Note: the PDK is modified. The flow below ran on IHP SG13G2 with a modified .lib file, in which the cells' delays, pin capacitances and power were randomly rescaled. The results are therefore not those of the original IHP SG13G2. The other PDK files (.lef, .gds, wire RC) are unchanged.

**src/rtl/apb_slave_regfile_if.sv**
```systemverilog
// APB bus bundle between the bridge (master) and one register-file completer (slave).
// Carries select, strobes, address/data and the completer's response signals.
interface apb_slave_regfile_if;
   logic [2:0]  pselx;
   logic        penable;
   logic        pwrite;
   logic [31:0] paddr;
   logic [31:0] pwdata;
   logic [31:0] prdata;
   logic        pready;
   logic        pslverr;

   modport master (
      output pselx, penable, pwrite, paddr, pwdata,
      input  prdata, pready, pslverr
   );

   modport slave (
      input  pselx, penable, pwrite, paddr, pwdata,
      output prdata, pready, pslverr
   );
endinterface

```
**src/rtl/apb_slave_regfile.sv**
```systemverilog
// APB completer holding a DEPTH x 32-bit register file with registered responses.
// Define APB_WAIT_STATE_EN to insert WAIT_CYCLES wait states on every transfer.
module apb_slave_regfile #(
   parameter int unsigned SLV_IDX     = 0,
   parameter logic [31:0] BASE_ADDR   = 32'h8000_0000,
   parameter int unsigned DEPTH       = 16,
   parameter int unsigned WAIT_CYCLES = 2
) (
   input  logic                hclk,
   input  logic                hreset,
   apb_slave_regfile_if.slave  apb,
   output logic [15:0]         xfer_cnt,
   output logic                prot_err
);

   localparam int unsigned IdxW = $clog2(DEPTH);

   if (DEPTH < 2 || DEPTH > 256 || (DEPTH & (DEPTH - 1)) != 0) begin : g_bad_depth
      $error("DEPTH must be a power of two in 2..256");
   end
   if (WAIT_CYCLES > 15 || SLV_IDX > 2) begin : g_bad_param
      $error("WAIT_CYCLES must be 0..15 and SLV_IDX 0..2");
   end

   typedef enum logic [1:0] {StIdle, StWait, StReady} state_e;

   state_e            state_q, state_d;
   logic [IdxW-1:0]   idx_q, idx_d;
   logic              hit_q, hit_d;
   logic              write_q, write_d;
   logic [31:0]       wdata_q, wdata_d;
   logic [31:0]       prdata_q, prdata_d;
   logic              pready_q, pready_d;
   logic              pslverr_q, pslverr_d;
   logic [15:0]       xfer_cnt_q, xfer_cnt_d;
   logic              prot_err_q, prot_err_d;
   logic [31:0]       regs_q [DEPTH];
`ifdef APB_WAIT_STATE_EN
   logic [3:0]        cnt_q, cnt_d;
`endif

   logic              sel;
   logic [31:0]       off;
   logic              hit;
   logic [IdxW-1:0]   idx;
   logic              commit;
   logic              rsp_go;
   logic              rsp_hit;
   logic              rsp_write;
   logic [IdxW-1:0]   rsp_idx;
   logic              unused_pselx;

   assign sel          = apb.pselx[SLV_IDX];
   assign unused_pselx = ^apb.pselx;

   // Offset wraps modulo 2^32, so addresses below BASE_ADDR decode as misses.
   assign off = apb.paddr - BASE_ADDR;
   assign hit = (apb.paddr[1:0] == 2'b00) && (off < 32'(4 * DEPTH));
   assign idx = off[IdxW+1:2];

   always_comb begin
      state_d    = state_q;
      idx_d      = idx_q;
      hit_d      = hit_q;
      write_d    = write_q;
      wdata_d    = wdata_q;
      prdata_d   = prdata_q;
      pready_d   = 1'b0;
      pslverr_d  = 1'b0;
      xfer_cnt_d = xfer_cnt_q;
      prot_err_d = prot_err_q;
      commit     = 1'b0;
      rsp_go     = 1'b0;
      rsp_hit    = hit_q;
      rsp_write  = write_q;
      rsp_idx    = idx_q;
`ifdef APB_WAIT_STATE_EN
      cnt_d      = cnt_q;
`endif

      unique case (state_q)
         StIdle: begin
            if (sel && !apb.penable) begin
               idx_d     = idx;
               hit_d     = hit;
               write_d   = apb.pwrite;
               wdata_d   = apb.pwdata;
               rsp_hit   = hit;
               rsp_write = apb.pwrite;
               rsp_idx   = idx;
`ifdef APB_WAIT_STATE_EN
               if (WAIT_CYCLES > 0) begin
                  state_d = StWait;
                  cnt_d   = 4'(WAIT_CYCLES);
               end else begin
                  state_d = StReady;
                  rsp_go  = 1'b1;
               end
`else
               state_d = StReady;
               rsp_go  = 1'b1;
`endif
            end else if (sel && apb.penable) begin
               prot_err_d = 1'b1;
            end
         end
`ifdef APB_WAIT_STATE_EN
         StWait: begin
            if (!sel) begin
               state_d = StIdle;
            end else if (cnt_q == 4'd1) begin
               state_d = StReady;
               rsp_go  = 1'b1;
            end else begin
               cnt_d = cnt_q - 4'd1;
            end
         end
`endif
         StReady: begin
            state_d = StIdle;
            if (sel && apb.penable) begin
               commit     = write_q && hit_q;
               xfer_cnt_d = xfer_cnt_q + 16'd1;
            end
         end
         default: state_d = StIdle;
      endcase

      // Response is computed one edge early so pready/prdata come straight from flops.
      if (rsp_go) begin
         pready_d = 1'b1;
         if (!rsp_hit) begin
            prdata_d  = '0;
            pslverr_d = 1'b1;
         end else if (!rsp_write) begin
            prdata_d = regs_q[rsp_idx];
         end
      end
   end

   always_ff @(posedge hclk or posedge hreset) begin
      if (hreset) begin
         state_q    <= StIdle;
         idx_q      <= '0;
         hit_q      <= 1'b0;
         write_q    <= 1'b0;
         wdata_q    <= '0;
         prdata_q   <= '0;
         pready_q   <= 1'b0;
         pslverr_q  <= 1'b0;
         xfer_cnt_q <= '0;
         prot_err_q <= 1'b0;
         for (int unsigned i = 0; i < DEPTH; i++) begin
            regs_q[i] <= '0;
         end
      end else begin
         state_q    <= state_d;
         idx_q      <= idx_d;
         hit_q      <= hit_d;
         write_q    <= write_d;
         wdata_q    <= wdata_d;
         prdata_q   <= prdata_d;
         pready_q   <= pready_d;
         pslverr_q  <= pslverr_d;
         xfer_cnt_q <= xfer_cnt_d;
         prot_err_q <= prot_err_d;
         if (commit) begin
            regs_q[idx_q] <= wdata_q;
         end
      end
   end

`ifdef APB_WAIT_STATE_EN
   always_ff @(posedge hclk or posedge hreset) begin
      if (hreset) begin
         cnt_q <= '0;
      end else begin
         cnt_q <= cnt_d;
      end
   end
`endif

   assign apb.prdata  = prdata_q;
   assign apb.pready  = pready_q;
   assign apb.pslverr = pslverr_q;
   assign xfer_cnt    = xfer_cnt_q;
   assign prot_err    = prot_err_q;

endmodule
```
**src/flat_wrapper.sv**
```systemverilog
// flat-port wrapper written by rule: the top's interface ports become plain ports
module apb_slave_regfile_flat 
#(
   parameter int unsigned SLV_IDX     = 0,
   parameter logic [31:0] BASE_ADDR   = 32'h8000_0000,
   parameter int unsigned DEPTH       = 16,
   parameter int unsigned WAIT_CYCLES = 2
)
  (hclk, hreset, xfer_cnt, prot_err, apb_pselx, apb_penable, apb_pwrite, apb_paddr, apb_pwdata, apb_prdata, apb_pready, apb_pslverr);
  apb_slave_regfile_if apb_i ();
  input  logic hclk;
  input  logic hreset;
  output logic [15:0] xfer_cnt;
  output logic prot_err;
  input wire logic [$bits(apb_i.pselx)-1:0] apb_pselx;
  input wire logic [$bits(apb_i.penable)-1:0] apb_penable;
  input wire logic [$bits(apb_i.pwrite)-1:0] apb_pwrite;
  input wire logic [$bits(apb_i.paddr)-1:0] apb_paddr;
  input wire logic [$bits(apb_i.pwdata)-1:0] apb_pwdata;
  output wire logic [$bits(apb_i.prdata)-1:0] apb_prdata;
  output wire logic [$bits(apb_i.pready)-1:0] apb_pready;
  output wire logic [$bits(apb_i.pslverr)-1:0] apb_pslverr;
  assign apb_i.pselx = apb_pselx;
  assign apb_i.penable = apb_penable;
  assign apb_i.pwrite = apb_pwrite;
  assign apb_i.paddr = apb_paddr;
  assign apb_i.pwdata = apb_pwdata;
  assign apb_prdata = apb_i.prdata;
  assign apb_pready = apb_i.pready;
  assign apb_pslverr = apb_i.pslverr;
  apb_slave_regfile #(.SLV_IDX(SLV_IDX), .BASE_ADDR(BASE_ADDR), .DEPTH(DEPTH), .WAIT_CYCLES(WAIT_CYCLES)) u_core (.hclk(hclk), .hreset(hreset), .apb(apb_i), .xfer_cnt(xfer_cnt), .prot_err(prot_err));
endmodule
```
**config.mk**
```make
export PLATFORM = ihp-sg13g2
export DESIGN_NAME = apb_slave_regfile_flat
export DESIGN_NICKNAME = d
export VERILOG_FILES = /design/src/rtl/apb_slave_regfile_if.sv /design/src/rtl/apb_slave_regfile.sv /design/src/flat_wrapper.sv
export SDC_FILE = /design/constraint.sdc
export NUM_CORES = 1
export LEC_CHECK = 0
export ABC_AREA = 1
export BUFFER_PORTS_ARGS = -buffer_cell sg13g2_buf_1
export CAP_MARGIN = 30
export CORE_MARGIN = 35
export CORE_UTILIZATION = 35
export DETAILED_ROUTE_END_ITERATION = 12
export LIB_FILES = /design/modified/sg13g2_stdcell_typ_1p20V_25C.lib
export PLACE_DENSITY = 0.56
export RECOVER_POWER = 25
export SLEW_MARGIN = 20
export SYNTH_ARGS = -nofsm -noshare
export SYNTH_HDL_FRONTEND = slang
export SYNTH_SLANG_ARGS = --single-unit
```
**constraint.sdc**
```tcl
create_clock -name hclk -period 19.8 [get_ports hclk]
set_input_delay 0.99 -clock hclk [delete_from_list [all_inputs] [get_ports hclk]]
set_output_delay 0.99 -clock hclk [all_outputs]
set_load 0.005 [all_outputs]
```
**ihp-sg13g2_excerpts/config.mk**
```make
# From ihp-sg13g2/config.mk (excerpt)
# A value set with ?= is a default, which the design's own settings replace.
export DONT_USE_CELLS += \
sg13g2_lgcp_1 \
sg13g2_sighold \
sg13g2_slgcp_1 \
sg13g2_dfrbp_2
export MIN_ROUTING_LAYER    ?= Metal2
export MAX_ROUTING_LAYER    ?= Metal5
```
**ihp-sg13g2_excerpts/tech.lef**
```lef
# From ihp-sg13g2/lef/sg13g2_tech.lef (excerpt)
LAYER Metal2
  TYPE ROUTING ;
  DIRECTION VERTICAL ;
  PITCH 0.48 ;
  WIDTH 0.20 ;
END Metal2
LAYER Metal3
  TYPE ROUTING ;
  DIRECTION HORIZONTAL ;
  PITCH 0.42 ;
  WIDTH 0.20 ;
END Metal3
LAYER Metal4
  TYPE ROUTING ;
  DIRECTION VERTICAL ;
  PITCH 0.48 ;
  WIDTH 0.20 ;
END Metal4
LAYER Metal5
  TYPE ROUTING ;
  DIRECTION HORIZONTAL ;
  PITCH 0.42 ;
  WIDTH 0.20 ;
END Metal5
# From ihp-sg13g2/lef/sg13g2_stdcell.lef (excerpt)
SITE CoreSite
  CLASS CORE ;
  SIZE 0.48 BY 3.78 ;
END CoreSite
```
**ihp-sg13g2_excerpts/setRC.tcl**
```tcl
# From ihp-sg13g2/setRC.tcl (excerpt)
# kohm/um and pF/um, for estimates until the routed wires are extracted.
set_layer_rc -layer Metal2 -resistance 2.53519E-03 -capacitance 1.69121E-04
set_layer_rc -layer Metal3 -resistance 1.54329E-03 -capacitance 1.82832E-04
set_layer_rc -layer Metal4 -resistance 6.31424E-04 -capacitance 1.66454E-04
set_layer_rc -layer Metal5 -resistance 6.84051E-04 -capacitance 8.57431E-05
set_wire_rc -signal -resistance 2.07259E-03 -capacitance 1.73072E-04
set_wire_rc -clock -resistance 2.48603E-03 -capacitance 1.44812E-04
```
**ihp-sg13g2_excerpts/modified/cells.lib**
```liberty
/* modified .lib: these are not the original PDK's values */
/* Excerpt of the modified library that the flow read. It holds, for a selection of cell families,
   the type with the most total area after synthesis (run 1). Some cells of the worst setup path
   after layout (run 1) are included. Some of that path's arcs have their delay table, with only the
   index points near the path's slews and loads. The other tables are samples, cut to their first
   index points. Everything else is left out. */
/* /design/modified/sg13g2_stdcell_typ_1p20V_25C.lib (modified) */
library (sg13g2_stdcell_typ_1p20V_25C) {
  delay_model : table_lookup;
  capacitive_load_unit (1,pf);
  leakage_power_unit : "1pW";
  time_unit : "1ns";
  voltage_unit : "1V";
  nom_voltage : 1.2;
  power_lut_template (POWER_7x7ds1) {
    variable_1 : input_transition_time;
    variable_2 : total_output_net_capacitance;
  }
  lu_table_template (TIMING_DELAY_7x7ds1) {
    variable_1 : input_net_transition;
    variable_2 : total_output_net_capacitance;
  }
  power_lut_template (passive_POWER_7x1ds1) {
    variable_1 : input_transition_time;
  }
  cell (sg13g2_a21oi_1) {
    area : 9.072;
    cell_leakage_power : 259.863;
    pin (Y) {
      direction : "output";
      function : "!((A1*A2)+B1)";
      max_capacitance : 0.3;
      timing () {
        related_pin : "A1";
        timing_sense : negative_unate;
        timing_type : combinational;
        cell_rise (TIMING_DELAY_7x7ds1) {
          index_1 ("0.0186, 0.0966, 0.174");
          index_2 ("0.001, 0.0234");
          values ( \
            "0.064267, 0.244823", \
            "0.0995275, 0.289292", \
            "0.118829, 0.326679" \
          );
        }
      }
    }
    pin (A1) {
      direction : "input";
      capacitance : 0.00346601;
      rise_capacitance : 0.00343381;
      fall_capacitance : 0.00349821;
    }
    pin (A2) {
      direction : "input";
      capacitance : 0.00350691;
      rise_capacitance : 0.00356019;
      fall_capacitance : 0.00345363;
    }
    pin (B1) {
      direction : "input";
      capacitance : 0.00331003;
      rise_capacitance : 0.00339112;
      fall_capacitance : 0.00322896;
    }
  }
  cell (sg13g2_and4_1) {
    area : 14.5152;
    cell_leakage_power : 274.955;
    pin (X) {
      direction : "output";
      function : "(A*B*C*D)";
      max_capacitance : 0.3;
      timing () {
        related_pin : "A";
        timing_sense : positive_unate;
        timing_type : combinational;
        cell_rise (TIMING_DELAY_7x7ds1) {
          index_1 ("0.0186, 0.0966, 0.174");
          index_2 ("0.001, 0.0234, 0.039");
          values ( \
            "0.128575, 0.222214, 0.273706", \
            "0.162562, 0.256977, 0.308377", \
            "0.19032, 0.285771, 0.337514" \
          );
        }
      }
    }
    pin (A) {
      direction : "input";
      capacitance : 0.00291482;
      rise_capacitance : 0.00289837;
      fall_capacitance : 0.00293126;
    }
    pin (B) {
      direction : "input";
      capacitance : 0.00306982;
      rise_capacitance : 0.00311222;
      fall_capacitance : 0.00302741;
    }
    pin (C) {
      direction : "input";
      capacitance : 0.00306416;
      rise_capacitance : 0.00311801;
      fall_capacitance : 0.00301031;
    }
    pin (D) {
      direction : "input";
      capacitance : 0.00307395;
      rise_capacitance : 0.00313942;
      fall_capacitance : 0.00300848;
    }
  }
  cell (sg13g2_buf_1) {
    area : 7.2576;
    pin (X) {
      direction : "output";
      function : "A";
      max_capacitance : 0.3;
      timing () {
        related_pin : "A";
        timing_sense : positive_unate;
        timing_type : combinational;
        cell_fall (TIMING_DELAY_7x7ds1) {
          index_1 ("0.0186, 0.0966, 0.174");
          index_2 ("0.001, 0.0234");
          values ( \
            "0.0569142, 0.116522", \
            "0.0923198, 0.153507", \
            "0.113855, 0.176541" \
          );
        }
      }
    }
    pin (A) {
      direction : "input";
      capacitance : 0.0026708;
      rise_capacitance : 0.00270542;
      fall_capacitance : 0.00263618;
    }
  }
  cell (sg13g2_buf_2) {
    area : 9.072;
    cell_leakage_power : 315.888;
    pin (X) {
      direction : "output";
      function : "A";
      max_capacitance : 0.6;
    }
    pin (A) {
      direction : "input";
      capacitance : 0.00309073;
      rise_capacitance : 0.00314234;
      fall_capacitance : 0.00303911;
    }
  }
  cell (sg13g2_dfrbpq_1) {
    area : 48.9888;
    cell_leakage_power : 1097.61;
    pin (Q) {
      direction : "output";
      function : "IQ";
      max_capacitance : 0.3;
      timing () {
        related_pin : "CLK";
        timing_sense : non_unate;
        timing_type : rising_edge;
        cell_rise (TIMING_DELAY_7x7ds1) {
          index_1 ("0.0186, 0.0966");
          index_2 ("0.001, 0.0234, 0.039");
          values ( \
            "0.209458, 0.296885, 0.354928", \
            "0.259803, 0.348001, 0.4062" \
          );
        }
      }
    }
    pin (CLK) {
      direction : "input";
      capacitance : 0.00301895;
      rise_capacitance : 0.00323659;
      fall_capacitance : 0.00276504;
      internal_power () {
        rise_power (passive_POWER_7x1ds1) {
          index_1 ("0.0186, 0.0966, 0.174");
          values ( \
            "0.00950025, 0.00916803, 0.00919073" \
          );
        }
      }
    }
    pin (D) {
      direction : "input";
      capacitance : 0.00154739;
      rise_capacitance : 0.00153639;
      fall_capacitance : 0.00155839;
    }
    pin (RESET_B) {
      direction : "input";
      capacitance : 0.00554446;
      rise_capacitance : 0.00555528;
      fall_capacitance : 0.00553543;
    }
    ff (IQ,IQN) {
      clear : "RESET_B'";
      clocked_on : "CLK";
      next_state : "D";
    }
  }
  cell (sg13g2_inv_1) {
    area : 5.4432;
    cell_leakage_power : 74.9738;
    pin (Y) {
      direction : "output";
      function : "!(A)";
      max_capacitance : 0.3;
      timing () {
        related_pin : "A";
        timing_sense : negative_unate;
        timing_type : combinational;
        cell_rise (TIMING_DELAY_7x7ds1) {
          index_1 ("0.0186, 0.0966, 0.174, 0.3294");
          index_2 ("0.001, 0.0234, 0.039, 0.0648, 0.108, 0.18");
          values ( \
            "0.0275567, 0.113762, 0.171704, 0.26735, 0.427333, 0.694352", \
            "0.0533768, 0.170688, 0.230938, 0.326894, 0.48702, 0.755154", \
            "0.0662755, 0.21578, 0.283058, 0.383177, 0.543846, 0.810591", \
            "0.082343, 0.285537, 0.370395, 0.486823, 0.658313, 0.928787" \
          );
        }
      }
    }
    pin (A) {
      direction : "input";
      capacitance : 0.00289612;
      rise_capacitance : 0.00294839;
      fall_capacitance : 0.00284387;
    }
  }
  cell (sg13g2_mux2_1) {
    area : 18.144;
    cell_leakage_power : 546.873;
    pin (X) {
      direction : "output";
      function : "(!S*A0)+(S*A1)";
      max_capacitance : 0.3;
      timing () {
        related_pin : "A0";
        timing_sense : positive_unate;
        timing_type : combinational;
        cell_rise (TIMING_DELAY_7x7ds1) {
          index_1 ("0.0186, 0.0966");
          index_2 ("0.001, 0.0234, 0.039");
          values ( \
            "0.0668757, 0.126655, 0.16423", \
            "0.0969375, 0.156998, 0.194655" \
          );
        }
      }
    }
    pin (A0) {
      direction : "input";
      capacitance : 0.00275274;
      rise_capacitance : 0.00279478;
      fall_capacitance : 0.0027107;
    }
    pin (A1) {
      direction : "input";
      capacitance : 0.00285576;
      rise_capacitance : 0.00289763;
      fall_capacitance : 0.0028139;
    }
    pin (S) {
      direction : "input";
      capacitance : 0.00499981;
      rise_capacitance : 0.00504562;
      fall_capacitance : 0.00495399;
    }
  }
  cell (sg13g2_nand2_1) {
    area : 7.2576;
    cell_leakage_power : 143.805;
    pin (Y) {
      direction : "output";
      function : "!(A*B)";
      max_capacitance : 0.3;
      timing () {
        related_pin : "A";
        timing_sense : negative_unate;
        timing_type : combinational;
        cell_rise (TIMING_DELAY_7x7ds1) {
          index_1 ("0.0966, 0.174");
          index_2 ("0.001, 0.0234, 0.039, 0.0648, 0.108");
          values ( \
            "0.0563802, 0.167072, 0.224835, 0.317475, 0.471458", \
            "0.0698913, 0.210667, 0.27533, 0.371479, 0.52619" \
          );
        }
        cell_fall (TIMING_DELAY_7x7ds1) {
          index_1 ("0.0966, 0.174, 0.3294, 0.6408, 1.263");
          index_2 ("0.001, 0.0234, 0.039");
          values ( \
            "0.0682812, 0.213623, 0.296928", \
            "0.0848468, 0.259545, 0.348545", \
            "0.107501, 0.33173, 0.436139", \
            "0.139627, 0.438245, 0.571464", \
            "0.184372, 0.591275, 0.766775" \
          );
        }
      }
      internal_power () {
        related_pin : "B";
        rise_power (POWER_7x7ds1) {
          index_1 ("0.0186, 0.0966");
          index_2 ("0.001, 0.0234");
          values ( \
            "0.00191815, 0.00206323", \
            "0.00176814, 0.00192937" \
          );
        }
      }
    }
    pin (A) {
      direction : "input";
      capacitance : 0.00288593;
      rise_capacitance : 0.00292764;
      fall_capacitance : 0.00284422;
    }
    pin (B) {
      direction : "input";
      capacitance : 0.00297812;
      rise_capacitance : 0.00309603;
      fall_capacitance : 0.0028602;
    }
  }
  cell (sg13g2_nand3_1) {
    area : 9.072;
    pin (Y) {
      direction : "output";
      function : "!(A*B*C)";
      max_capacitance : 0.3;
      timing () {
        related_pin : "A";
        timing_sense : negative_unate;
        timing_type : combinational;
        cell_rise (TIMING_DELAY_7x7ds1) {
          index_1 ("0.0186, 0.0966");
          index_2 ("0.001, 0.0234");
          values ( \
            "0.033048, 0.115309", \
            "0.0635895, 0.170755" \
          );
        }
        cell_fall (TIMING_DELAY_7x7ds1) {
          index_1 ("0.0186, 0.0966, 0.174");
          index_2 ("0.001, 0.0234");
          values ( \
            "0.0566692, 0.232513", \
            "0.0895526, 0.280034", \
            "0.110467, 0.325504" \
          );
        }
      }
      timing () {
        related_pin : "B";
        timing_sense : negative_unate;
        timing_type : combinational;
        cell_fall (TIMING_DELAY_7x7ds1) {
          index_1 ("0.0186, 0.0966");
          index_2 ("0.001, 0.0234, 0.039");
          values ( \
            "0.0687761, 0.243349, 0.363321", \
            "0.102298, 0.287754, 0.40833" \
          );
        }
      }
    }
    pin (A) {
      direction : "input";
      capacitance : 0.00287977;
      rise_capacitance : 0.00291574;
      fall_capacitance : 0.0028438;
    }
    pin (B) {
      direction : "input";
      capacitance : 0.00300949;
      rise_capacitance : 0.00311491;
      fall_capacitance : 0.00290407;
    }
    pin (C) {
      direction : "input";
      capacitance : 0.00297917;
      rise_capacitance : 0.00310025;
      fall_capacitance : 0.00285809;
    }
  }
  cell (sg13g2_nor4_1) {
    area : 10.8864;
    cell_leakage_power : 259.381;
    pin (Y) {
      direction : "output";
      function : "!(A+B+C+D)";
      max_capacitance : 0.3;
      timing () {
        related_pin : "A";
        timing_sense : negative_unate;
        timing_type : combinational;
        cell_rise (TIMING_DELAY_7x7ds1) {
          index_1 ("0.0186, 0.0966, 0.174");
          index_2 ("0.001, 0.0234");
          values ( \
            "0.183075, 0.604511", \
            "0.223034, 0.645703", \
            "0.249659, 0.676212" \
          );
        }
      }
    }
    pin (A) {
      direction : "input";
      capacitance : 0.00370357;
      rise_capacitance : 0.00366098;
      fall_capacitance : 0.00374615;
    }
    pin (B) {
      direction : "input";
      capacitance : 0.00372372;
      rise_capacitance : 0.0037124;
      fall_capacitance : 0.00373503;
    }
    pin (C) {
      direction : "input";
      capacitance : 0.00368569;
      rise_capacitance : 0.00370285;
      fall_capacitance : 0.00366852;
    }
    pin (D) {
      direction : "input";
      capacitance : 0.00351241;
      rise_capacitance : 0.00362633;
      fall_capacitance : 0.00339851;
    }
  }
  cell (sg13g2_o21ai_1) {
    area : 9.072;
    cell_leakage_power : 225.419;
    pin (Y) {
      direction : "output";
      function : "!((A1+A2)*B1)";
      max_capacitance : 0.3;
      timing () {
        related_pin : "A1";
        timing_sense : negative_unate;
        timing_type : combinational;
        cell_rise (TIMING_DELAY_7x7ds1) {
          index_1 ("0.0186, 0.0966, 0.174");
          index_2 ("0.001, 0.0234");
          values ( \
            "0.0848887, 0.284006", \
            "0.121092, 0.325161", \
            "0.144633, 0.360382" \
          );
        }
      }
      internal_power () {
        related_pin : "B1";
        rise_power (POWER_7x7ds1) {
          index_1 ("0.0186, 0.0966");
          index_2 ("0.001, 0.0234, 0.039");
          values ( \
            "0.00162257, 0.00211461, 0.00210731", \
            "0.00147563, 0.00188848, 0.00192582" \
          );
        }
      }
    }
    pin (A1) {
      direction : "input";
      capacitance : 0.00397843;
      rise_capacitance : 0.00408773;
      fall_capacitance : 0.00386913;
    }
    pin (A2) {
      direction : "input";
      capacitance : 0.00394191;
      rise_capacitance : 0.0041625;
      fall_capacitance : 0.00372132;
    }
    pin (B1) {
      direction : "input";
      capacitance : 0.00378736;
      rise_capacitance : 0.00389355;
      fall_capacitance : 0.00368118;
    }
  }
  cell (sg13g2_xnor2_1) {
    area : 14.5152;
    cell_leakage_power : 481.074;
    pin (Y) {
      direction : "output";
      function : "!(A^B)";
      max_capacitance : 0.3;
      timing () {
        related_pin : "A";
        timing_sense : non_unate;
        timing_type : combinational;
        cell_rise (TIMING_DELAY_7x7ds1) {
          index_1 ("0.0186, 0.0966, 0.174");
          index_2 ("0.001, 0.0234, 0.039");
          values ( \
            "0.0484125, 0.165909, 0.245949", \
            "0.0729246, 0.194539, 0.274902", \
            "0.088152, 0.219267, 0.300324" \
          );
        }
      }
    }
    pin (A) {
      direction : "input";
      capacitance : 0.00685858;
      rise_capacitance : 0.00689908;
      fall_capacitance : 0.00681809;
    }
    pin (B) {
      direction : "input";
      capacitance : 0.00620774;
      rise_capacitance : 0.00623372;
      fall_capacitance : 0.00618175;
    }
  }
}
```
Results with the modified .lib:
Use of the excerpt's cells after synthesis (run 1):

Instances and area
* dfrbpq_1: count 602, area 29491.3 um^2
* nand2_1: count 1076, area 7809.2 um^2
* nand3_1: count 569, area 5162.0 um^2
* o21ai_1: count 547, area 4962.4 um^2
* buf_2: count 115, area 1043.3 um^2
* buf_1: count 142, area 1030.6 um^2
* inv_1: count 57, area 310.3 um^2
* xnor2_1: count 14, area 203.2 um^2
* nor4_1: count 7, area 76.2 um^2
* and4_1: count 2, area 29.0 um^2
* mux2_1: count 1, area 18.1 um^2
* a21oi_1: count 1, area 9.1 um^2
* other types (13): count 42, area 544.3 um^2
* all cells: count 3175, area 50688.9 um^2

Cell delays on the worst setup path of the routed design (run 1):

Extracted parasitics: loads include the wires, and delays are computed at the effective capacitance, not at the whole load.

* path type: input to register
* arrival at the input port: 0.9900 ns

Arcs
* buf_1: timing arc A->X, edge in and out fall->fall, input wire delay 0.0002 ns, slew at the input 0.0004 ns, output load 0.0104 pF, arc delay 0.0734 ns, arrival at the output 1.0636 ns
* inv_1: timing arc A->Y, edge in and out fall->rise, input wire delay 0.0000 ns, slew at the input 0.0435 ns, output load 0.0072 pF, arc delay 0.0623 ns, arrival at the output 1.1259 ns
* nand3_1: timing arc A->Y, edge in and out rise->fall, input wire delay 0.0001 ns, slew at the input 0.0539 ns, output load 0.0217 pF, arc delay 0.2400 ns, arrival at the output 1.3660 ns
* inv_1: timing arc A->Y, edge in and out fall->rise, input wire delay 0.0003 ns, slew at the input 0.2554 ns, output load 0.1170 pF, arc delay 0.6349 ns, arrival at the output 2.0012 ns
* nand2_1: timing arc A->Y, edge in and out rise->fall, input wire delay 0.0004 ns, slew at the input 0.6492 ns, output load 0.0034 pF, arc delay 0.1718 ns, arrival at the output 2.1733 ns
* nand2_1: timing arc A->Y, edge in and out fall->rise, input wire delay 0.0000 ns, slew at the input 0.1485 ns, output load 0.0561 pF, arc delay 0.3201 ns, arrival at the output 2.4934 ns
* buf_1: timing arc A->X, edge in and out rise->rise, input wire delay 0.0035 ns, slew at the input 0.3103 ns, output load 0.0322 pF, arc delay 0.2409 ns, arrival at the output 2.7377 ns
* buf_1: timing arc A->X, edge in and out rise->rise, input wire delay 0.0006 ns, slew at the input 0.1492 ns, output load 0.0645 pF, arc delay 0.2996 ns, arrival at the output 3.0379 ns
* buf_1: timing arc A->X, edge in and out rise->rise, input wire delay 0.0026 ns, slew at the input 0.2880 ns, output load 0.0437 pF, arc delay 0.2701 ns, arrival at the output 3.3106 ns
* buf_1: timing arc A->X, edge in and out rise->rise, input wire delay 0.0010 ns, slew at the input 0.1987 ns, output load 0.0415 pF, arc delay 0.2442 ns, arrival at the output 3.5557 ns
* buf_1: timing arc A->X, edge in and out rise->rise, input wire delay 0.0009 ns, slew at the input 0.1888 ns, output load 0.0309 pF, arc delay 0.2100 ns, arrival at the output 3.7667 ns
* buf_1: timing arc A->X, edge in and out rise->rise, input wire delay 0.0007 ns, slew at the input 0.1430 ns, output load 0.0264 pF, arc delay 0.1840 ns, arrival at the output 3.9514 ns
* buf_1: timing arc A->X, edge in and out rise->rise, input wire delay 0.0005 ns, slew at the input 0.1235 ns, output load 0.0292 pF, arc delay 0.1864 ns, arrival at the output 4.1383 ns
* nand2_1: timing arc A->Y, edge in and out rise->fall, input wire delay 0.0005 ns, slew at the input 0.1351 ns, output load 0.0039 pF, arc delay 0.0971 ns, arrival at the output 4.2359 ns
* nand3_1: timing arc A->Y, edge in and out fall->rise, input wire delay 0.0000 ns, slew at the input 0.0694 ns, output load 0.0046 pF, arc delay 0.0687 ns, arrival at the output 4.3046 ns
* nand3_1: timing arc B->Y, edge in and out rise->fall, input wire delay 0.0001 ns, slew at the input 0.0826 ns, output load 0.0036 pF, arc delay 0.1174 ns, arrival at the output 4.4221 ns
* nand3_1: timing arc A->Y, edge in and out fall->rise, input wire delay 0.0000 ns, slew at the input 0.0904 ns, output load 0.0052 pF, arc delay 0.0806 ns, arrival at the output 4.5028 ns
* nand3_1: timing arc A->Y, edge in and out rise->fall, input wire delay 0.0000 ns, slew at the input 0.0987 ns, output load 0.0082 pF, arc delay 0.1513 ns, arrival at the output 4.6541 ns
* nand2_1: timing arc A->Y, edge in and out fall->rise, input wire delay 0.0001 ns, slew at the input 0.1358 ns, output load 0.0028 pF, arc delay 0.0736 ns, arrival at the output 4.7278 ns

* data arrival time: 4.7278 ns
* data required time: 20.0312 ns
* setup slack: 15.3034 ns

Results with the modified .lib:
==> results of run 1 <==
[logic make-up (layout without fill, tap and decap cells)]
| group | after synthesis | count (layout) | share of synthesized area (%) |
|---|---|---|---|
| DFF | 602 | 602 | 58.2 |
| and+or+nand+nor | 1671 | 1671 | 26.1 |
| muxes | 1 | 1 | 0.0358 |
| buffers and inverters | 337 | 774 | 5.39 |
| xor gates and xnor gates | 16 | 16 | 0.458 |
| AOI/OAI and AO/OA | 548 | 548 | 9.81 |
[flip-flops by register name, indices dropped and copies added, names as in the netlist]
register	flops
u_core.xfer_cnt	16
u_core.idx_q	4
u_core.hit_q	1
u_core.apb.prdata	32
u_core.apb.pready	1
u_core.prot_err	1
u_core.state_q	1
u_core.wdata_q	32
u_core.regs_q	512
u_core.apb.pslverr	1
u_core.write_q	1
[power by group]
group	switching [mW]	internal, mW	total (mW)
clock	0.406	0.690	1.10
sequential	0.00749	1.44	1.45
combinational	0.181	0.0649	0.246
total	0.595	2.19	2.80
[routing by layer]
metal	track usage (%)	wire length, µm	up-vias
Metal5	0	22	-
Metal4	0.0203	1510	2
Metal3	12.8	55600	240
Metal2	15.6	54800	10600
Metal1	-	-	11900
[how the worst max path moves through the flow]
stage	from	end	slack, ns
after floorplan	hreset	u_core.apb.prdata[0]	3.01
after global placement	apb_penable	u_core.apb.prdata[23]	15.21
after detailed placement	apb_penable	u_core.apb.prdata[23]	15.19
after CTS	apb_penable	u_core.apb.prdata[23]	15.65
after global routing	apb_pselx[0]	u_core.apb.prdata[23]	14.80
final	apb_penable	u_core.apb.prdata[23]	15.30
[stage by stage]
| step | utilization, % | area [µm²] | worst slack (ns) | instances | hold WS, ns |
|---|---|---|---|---|---|
| after floorplan | - | 50700 | 3.01 | 3175 | 0.343 |
| after global placement | 37.1 | 52800 | 15.21 | 3514 | 0.348 |
| after detailed placement | 37.1 | 52800 | 15.19 | 3514 | 0.351 |
| after CTS | 40.2 | 57200 | 15.65 | 3612 | 0.364 |
| after global routing | 40.2 | 57200 | 14.80 | 3612 | 0.390 |
| final | 40.2 | 57200 | 15.30 | 3612 | 0.360 |
[layout make-up]
| cell class | count | area [µm²] |
|---|---|---|
| sequential | 602 | 29500 |
| timing repair buffer | 618 | 4490 |
| fill | 8929 | 85100 |
| clock buffer | 98 | 4450 |
| inverter | 58 | 316 |
| multi-input combinational | 2236 | 18500 |
[worst max-delay path, delay by kind of cell]
kind / cells / cell delay [ns]
AND/OR/NAND/NOR: 9 / 1.32
buffers and inverters: 10 / 2.39
[cell usage in the layout (no fill, tap or decap), drive strengths merged]
cell type,count
a21oi,1
and2,2
and4,2
buf,716
dfrbpq,602
inv,58
mux2,1
nand2,1078
nand2b,2
nand3,569
nand4,3
nor2,4
nor2b,3
nor3,1
nor4,7
o21ai,547
xnor2,14
xor2,2
==> results.tsv, run 1 <==
metric	value	unit
grt_max_degree	17	
worstHoldStart	u_core.xfer_cnt[15]	
vias	22800	
wl	112000	µm
rr_worst_depth	18	
drv_fanout	1	
grt_pass1_vias	23700	
htree_levels	4	
synth-warning-count	1	
gp_congestion	0.496	
yosys.area.top_type_share	58.2	%
r2r_end	u_core.apb.prdata[23]	
cts.sinks	602	
tightest_slew	0.916	ns
max_slew_margin	63.5	%
crit_arrival	4.73	ns
r2r_start	u_core.state_q[1]	
drive_gt1_share	2.82	%
layout_min_cycle_time	4.50	ns
finalSetupViolCount	0	
hpwlAfterDp	84500	µm
grt_pass1_wl	169000	µm
cts_hold_buf	0	
synth.most_common_cell	nand2_1	
synth.avg_cell_area	16.0	µm²
crit_slowest_cell	inv_1	
reg2reg_setup_slack	15.71	ns
hp-class	reg2reg	
finalPower	2.80	mW
cts_setup_buffers	0	
cts_tree	done	
path_max_fanout	8	
fp.dieArea	203000	µm²
taps	0	
cts_root_buf	buf_16	
syn_inst	3175	
numCtsBuffers	93	
numPortBuffers	119	
holdPathEnd	u_core.xfer_cnt[15]	
initial_core_util	35.6	%
seq_area_frac_synth	58.2	%
timing_worst_setup_path_type	in2reg	
drv_cap	0	
critPathCaptureType	flip-flop	
fin_nets	3680	
power.density	48.9	nW/µm²
coreArea	142000	µm²
die_w	451	µm
synth_ff_type	dfrbpq_1	
track_usage	7.04	%
overflow	0	
path_cells	buf_1 > inv_1 > nand3_1 > inv_1 > nand2_1 > nand2_1 > buf_1 > buf_1 > buf_1 > buf_1 > buf_1 > buf_1 > buf_1 > nand2_1 > nand3_1 > nand3_1 > nand3_1 > nand3_1 > nand2_1	
antenna_found_initial	0	
ys_ff_latch	602	
clockBufferDepth	3	
synth_area_leaders	dfrbpq_1 58%, nand2_1 15%, nand3_1 10%	
ir_drop	1.86	mV
synth_cell_type_count	25	
path_clk_slew	0.03	ns
max_stage_delay	0.63	ns
yosys-top-cells-count	1076 x nand2_1, 602 x dfrbpq_1, 569 x nand3_1	
diodes	0	
rsz0062_at_grt	no	
drv_slew	0	
avgViaCountPerCell	6.31	
row_count	99	
first_pass_iters	5	
fin_setup_tns	0	ns
ctsResizeCount	0	
critPathLaunchType	input port	
die_h	451	µm
post-route-drc-count	0	
p_leak	8820	nW
skew	0.0242	ns
wl_per_cell	31.0	µm
drtIter0Drc	862	
clk_latency	0.41	ns
synth_largest_area_cell	dfrbpq_1	
synthesis.nets	3246	
violations	fanout limit	
hold_viol	0	
hold_depth	1	
cp_data_required_time	20.03	ns
drtAntennaViolNets	0	
timing.fmax	222	MHz
outcome	complete, but fails checks	
worst_path_most_repeated_cell	buf_1	
ios	122	
min_period_over_period	22.7	%
area_delta_synth_final	12.8	%
syn-cell-area	50700	µm²
Note: power is estimated with default switching activity, not from simulation.
==> run 2: changes to the inputs <==
Settings changed: ABC_AREA 1 to 0.
Clock period 19.8 ns to 4.7 ns, I/O delays scaled along.
Results with the modified .lib:
==> results.tsv, run 2 <==
metric	value	unit	change
path_max_fanout	8		unchanged
wl	109000	µm	was 112000 µm
skew	0.00976	ns	was 0.0242 ns
ir_drop	13.8	mV	was 1.86 mV
fin_setup_tns	0	ns	unchanged
fill_cells	8294		was 8929
wl_per_cell	45.9	µm	was 31.0 µm
drv_cap	0		unchanged
hold_viol	0		unchanged
cts_setup_buffers	0		unchanged
crit_arrival	3.96	ns	was 4.73 ns
taps	0		unchanged
path_clk_slew	0.03	ns	about the same
ios	122		unchanged
numPortBuffers	119		unchanged
min_period_over_period	79.5	%	
timing_worst_setup_path_type	reg2reg		was in2reg
max_slew_margin	58.5	%	was 63.5%
drv_slew	0		unchanged
drive_gt1_share	4.84	%	was 2.82%
synth_area_leaders	dfrbpq_1 57%, mux2_1 24%, mux4_1 7.1%		was dfrbpq_1 58%, nand2_1 15%, nand3_1 10%
layout_min_cycle_time	3.74	ns	
cts_tree	done		unchanged
drv_fanout	1		unchanged
synth.avg_cell_area	25.5	µm²	was 16.0 µm²
first_pass_iters	5		unchanged
critPathLaunchType	flip-flop		was input port
synthesis.nets	2101		was 3246
gp_congestion	0.508		was 0.496
yosys-top-cells-count	672 x mux2_1, 602 x dfrbpq_1, 148 x buf_1		was 1076 x nand2_1, 602 x dfrbpq_1, 569 x nand3_1
violations	fanout limit		unchanged
die_w	454	µm	was 451 µm
yosys.area.top_type_share	57.0	%	was 58.2%
hpwlAfterDp	80500	µm	was 84500 µm
setup_slack	0.963	ns	was 15.30 ns
instances_no_fill	2377		was 3612
syn-cell-area	51700	µm²	was 50700 µm²
whs	0.0406	ns	was 0.360 ns
final_common_cell	mux2_1		was nand2_1
rsz0062_at_grt	no		unchanged
coreArea	145000	µm²	was 142000 µm²
syn_inst	2030		was 3175
diodes	0		unchanged
layout_common_cells	672 x mux2_1, 602 x dfrbpq_1, 458 x buf_1		was 1076 x nand2_1, 618 x buf_1, 602 x dfrbpq_1
wl_metal4	1110	µm	was 1510 µm
grt_max_degree	17		unchanged
overflow	0		unchanged
p_leak	9420	nW	was 8820 nW
reg2reg_setup_slack	0.96	ns	was 15.71 ns
synth_ff_type	dfrbpq_1		unchanged
grt_pass1_vias	19400		was 23700
regMostFlops	u_core.regs_q		unchanged
synth_largest_area_cell	dfrbpq_1		unchanged
largest_reg_flops	512		unchanged
outcome	complete, but fails checks		unchanged
hp-class	in2reg		was reg2reg
synth.most_common_cell	mux2_1		was nand2_1
cts_root_buf	buf_16		unchanged
vias	17400		was 22800
drtIter0Drc	825		was 862
drtAntennaViolNets	0		unchanged
cp_data_required_time	4.92	ns	was 20.03 ns
cts.sinks	602		unchanged
grt_pass1_wl	160000	µm	was 169000 µm
dp.cells	2257		was 3514
multi_input_area	20100	µm²	was 18500 µm²
wirelength_metal2	53900	µm	was 54800 µm
track_usage	6.69	%	was 7.04%
post-route-drc-count	0		unchanged
finalPower	11.8	mW	was 2.80 mW
avgViaCountPerCell	7.30		was 6.31
power.density	203	nW/µm²	was 48.9 nW/µm²
htree_levels	4		unchanged
tightest_slew	1.04	ns	was 0.916 ns
clockBufferDepth	3		unchanged
fp.dieArea	206000	µm²	was 203000 µm²
area_delta_synth_final	11.9	%	was 12.8%
initial_core_util	35.6	%	about the same
die_h	454	µm	was 451 µm
fin_nets	2445		was 3680
seq_area	29500	µm²	unchanged
metal3WireLength	54200	µm	was 55600 µm
antenna_found_initial	0		unchanged
clk_latency	0.39	ns	was 0.41 ns
seq_area_frac_synth	57.0	%	was 58.2%
row_count	100		was 99
synth-warning-count	1		unchanged
critPathCaptureType	flip-flop		unchanged
pre_cts_slack	1.14	ns	was 15.19 ns
timing.fmax	268	MHz	
finalSetupViolCount	0		unchanged
numCtsBuffers	93		unchanged
ys_ff_latch	602		unchanged
synth_cell_type_count	34		was 25
==> run 2: cell count changes in the layout (fill, tap and decap cells not counted), sizes merged, moves of 46 or more <==
cell,delta
a221oi,+62
mux2,+671
o21ai,-451
buf,-154
nand2,-1025
nand3,-529
mux4,+97
inv,-46
==> run 2: final timing paths <==
path | from | endpoint | cells after the start
worst max register to register | u_core.state_q[1] | u_core.apb.prdata[0] | 8
worst min register to register | u_core.xfer_cnt[15] | u_core.xfer_cnt[15] | 1
worst min-delay path | apb_pwdata[18] | u_core.wdata_q[18] | 2
max in group asynchronous | hreset | u_core.wdata_q[26] | 8
worst max-delay path | u_core.state_q[1] | u_core.apb.prdata[0] | 8
min in group asynchronous | hreset | u_core.regs_q[73] | 3
==> run 2: timing repair <==
item	in CTS	in global routing
resized for setup	0	0
endpoints found under the hold margin	19	3
hold buffers	19	3
==> run 2: logic make-up after synthesis <==
family	Yosys count	synth area share (%)
AO/OA/AOI/OAI	224	4.81
buffers and inverters	249	4.05
multiplexers	769	30.7
AND/OR/NAND/NOR	170	2.94
flip-flops	602	57.0
XOR/XNOR	16	0.449
==> run 2: worst max-delay path: stages (launching register included) <==
cell	delay, ns
dfrbpq_1	0.31
inv_1	0.23
nand2_1	0.14
inv_1	0.21
a21oi_1	0.75
nand2_1	1.22
nor2_1	0.30
nor4_1	0.20
a21o_1	0.22
==> run 2: layer usage <==
layer | up-vias | share of wire [%] | global-route usage [%]
Metal4 | 0 | 1.0 | 0.0535
Metal3 | 159 | 50 | 12.1
Metal1 | 8708 | - | -
Metal2 | 8484 | 49 | 14.8
Metal5 | - | 0 | 0
==> run 2: area by class of cell <==
cell class | count | share of cell area, %
repair buffers | 486 | 6.46
clock buffers | 98 | 7.68
inverters | 12 | 0.132
flip-flops and latches | 602 | 51.0
multi-input cells | 1179 | 34.8
==> run 2: report_power, final <==
| group | switching [mW] | internal [mW] | total, mW |
|---|---|---|---|
| Combinational | 0.580 | 0.475 | 1.06 |
| Clock | 1.71 | 2.91 | 4.62 |
| Sequential | 0.0567 | 6.03 | 6.09 |
| Total | 2.34 | 9.41 | 11.8 |
==> run 2: metrics by stage <==
| stage | area [µm²] | utilization, % |
|---|---|---|
| 6_report | 57900 | 39.9 |
| 5_1_grt | 57900 | 39.9 |
| 4_1_cts | 57800 | 39.9 |
| 3_5_place_dp | 53100 | 36.6 |
| 3_3_place_gp | 53100 | 36.6 |
| 2_1_floorplan | 51700 | - |
==> run 3: changes to the inputs <==
Settings changed: PLACE_DENSITY 0.56 to 0.58.
Clock period 4.7 ns to 3.04 ns, I/O delays scaled along.
Results with the modified .lib:
==> results.tsv, run 3 (synthesis gave the netlist of run 2 again) <==
metric	value	unit	change
outcome	complete, but fails checks		unchanged
violations	fanout limit		unchanged
crit_slowest_cell	nor2_2		was nand2_1
fin_nets	2505		was 2445
power.density	311	nW/µm²	was 203 nW/µm²
path_clk_slew	0.03	ns	about the same
final_common_cell	mux2_1		unchanged
critPathLaunchType	flip-flop		unchanged
placed_area	53600	µm²	was 53100 µm²
max_slew_margin	73.4	%	was 58.5%
hold_viol	0		unchanged
cts_setup_buffers	0		unchanged
antenna_found_initial	3		was 0
fp.dieArea	206000	µm²	unchanged
wirelength_metal2	55700	µm	was 53900 µm
hold_depth	3		was 2
pre_cts_slack	0.224	ns	was 1.14 ns
path_cells	inv_1 > nand3_1 > nand2_1 > nor2_2 > buf_1 > a21oi_1 > a21o_1 > o21ai_1		was inv_1 > nand2_1 > inv_1 > a21oi_1 > nand2_1 > nor2_1 > nor4_1 > a21o_1
path_max_fanout	8		unchanged
crit_arrival	3.00	ns	was 3.96 ns
post-route-drc-count	0		unchanged
hp-class	in2reg		unchanged
drive_gt1_share	6.11	%	was 4.84%
gp_congestion	0.508		about the same
htree_levels	4		unchanged
skew	0.0143	ns	was 0.00976 ns
finalPower	18.2	mW	was 11.8 mW
initial_core_util	35.6	%	unchanged
pwr-share-seq	51.6	%	was 51.8%
reg2reg_setup_slack	0.24	ns	was 0.96 ns
clk_latency	0.40	ns	was 0.39 ns
layout_min_cycle_time	2.80	ns	was 3.74 ns
pwr-share-clk	39.3	%	about the same
wl_per_cell	45.4	µm	was 45.9 µm
regMostFlops	u_core.regs_q		unchanged
die_w	454	µm	unchanged
vias	17800		was 17400
numPortBuffers	119		unchanged
rr_worst_depth	8		unchanged
metal3WireLength	53400	µm	was 54200 µm
setup_slack	0.244	ns	was 0.963 ns
taps	0		unchanged
overflow	0		unchanged
grt_max_degree	17		unchanged
track_usage	6.82	%	was 6.69%
largest_reg_flops	512		unchanged
cp_data_required_time	3.25	ns	was 4.92 ns
layout_common_cells	672 x mux2_1, 602 x dfrbpq_1, 476 x buf_1		was 672 x mux2_1, 602 x dfrbpq_1, 458 x buf_1
ctsResizeCount	0		unchanged
wl_metal4	1470	µm	was 1110 µm
p_leak	9370	nW	was 9420 nW
clockBufferDepth	3		unchanged
hpwlAfterDp	82900	µm	was 80500 µm
avgViaCountPerCell	7.29		was 7.30
drv_fanout	1		unchanged
fill_cells	8322		was 8294
diodes	0		unchanged
finalSetupViolCount	0		unchanged
row_count	100		unchanged
area_delta_synth_final	13.2	%	was 11.9%
p_sw	3.65	mW	was 2.34 mW
drtAntennaViolNets	0		unchanged
numCtsBuffers	93		unchanged
postLayoutCellArea	58500	µm²	was 57900 µm²
drtIter0Drc	832		was 825
rsz0062_at_grt	no		unchanged
die_h	454	µm	unchanged
grt_pass1_wl	163000	µm	was 160000 µm
drv_cap	0		unchanged
drv_slew	0		unchanged
tightest_slew	0.667	ns	was 1.04 ns
ir_drop	4.83	mV	was 13.8 mV
min_period_over_period	92.0	%	was 79.5%
p_comb_share	9.1	%	was 9.0%
ios	122		unchanged
intPower	14.6	mW	was 9.41 mW
grt_pass1_vias	19700		was 19400
utilization	40.3	%	was 39.9%
timing.fmax	358	MHz	was 268 MHz
fin_setup_tns	0	ns	unchanged
cts.sinks	602		unchanged
max_stage_delay	0.66	ns	was 1.22 ns
first_pass_iters	4		was 5
swShare	20.0	%	was 19.9%
timing_worst_setup_path_type	reg2reg		unchanged
critPathCaptureType	flip-flop		unchanged
cts_tree	done		unchanged
cts_root_buf	buf_16		unchanged
coreArea	145000	µm²	unchanged
wl	111000	µm	was 109000 µm
-- run 3: cell types whose count changed in the layout (fill, tap and decap cells not counted) --
cell           delta
buf_2            +23
and3_1            -1
nand2_2           +1
and3_2            +1
buf_4             +8
buf_1            +18
inv_2             +1
dlygate4sd3_1    +11
nand2_1           -1
inv_1             -1
-- run 3: critical path: cells and delay by family, from the launching register on --
| kind | cells | cell delay, ns |
|---|---|---|
| buffers and inverters | 2 | 0.64 |
| and+or+nand+nor | 3 | 1.17 |
| AOI/OAI and AO/OA | 3 | 0.51 |
| DFF | 1 | 0.29 |
-- run 3: worst paths after layout --
path	start	endpoint
setup / recovery	u_core.state_q[1]	u_core.apb.prdata[19]
hold / removal	apb_penable	u_core.prot_err
setup reg to reg	u_core.state_q[1]	u_core.apb.prdata[19]
hold reg to reg	u_core.xfer_cnt[15]	u_core.xfer_cnt[15]
max in group asynchronous	hreset	u_core.wdata_q[13]
min in group asynchronous	hreset	u_core.regs_q[496]
-- run 3: area by class of cell --
class / instances / area (µm²) / share of cell area (%)
Sequential cell: 602 / 29500 / 50.4
Clock buffer: 98 / 4450 / 7.60
Inverter: 12 / 78.0 / 0.133
Timing Repair Buffer: 546 / 4370 / 7.47
Multi-Input combinational cell: 1179 / 20100 / 34.4
-- run 3: timing repair --
| action | CTS | global route |
|---|---|---|
| endpoints found under the hold margin | 33 | 0 |
| hold buffers | 33 | 0 |
| endpoints found under the setup margin | 0 | 0 |
-- run 3: through the flow --
stage               hold slack [ns]  cells
floorplan                     0.283   2030
global placement              0.344   2306
detailed placement            0.347   2306
CTS                          0.0801   2437
global route                 0.0929   2437
finish                        0.152   2437
-- run 3: power groups by stage --
stage / Sequential [mW] / Combinational, mW / Clock, mW
2_1_floorplan: 9.47 / 1.21 / 0
3_3_place_gp: 9.49 / 1.62 / 0
6_report: 9.41 / 1.66 / 7.16
5_1_grt: 9.42 / 1.77 / 7.47
3_5_place_dp: 9.50 / 1.64 / 0
4_1_cts: 9.42 / 1.67 / 7.19
-- run 3: layer usage --
metal   up-vias  share of wire, %  global-route usage (%)
Metal1     8831                 -                       -
Metal2     8706                50                    15.5
Metal3      221                48                    12.1
Metal4        4               1.3                  0.0277
Metal5        -             0.014                       0
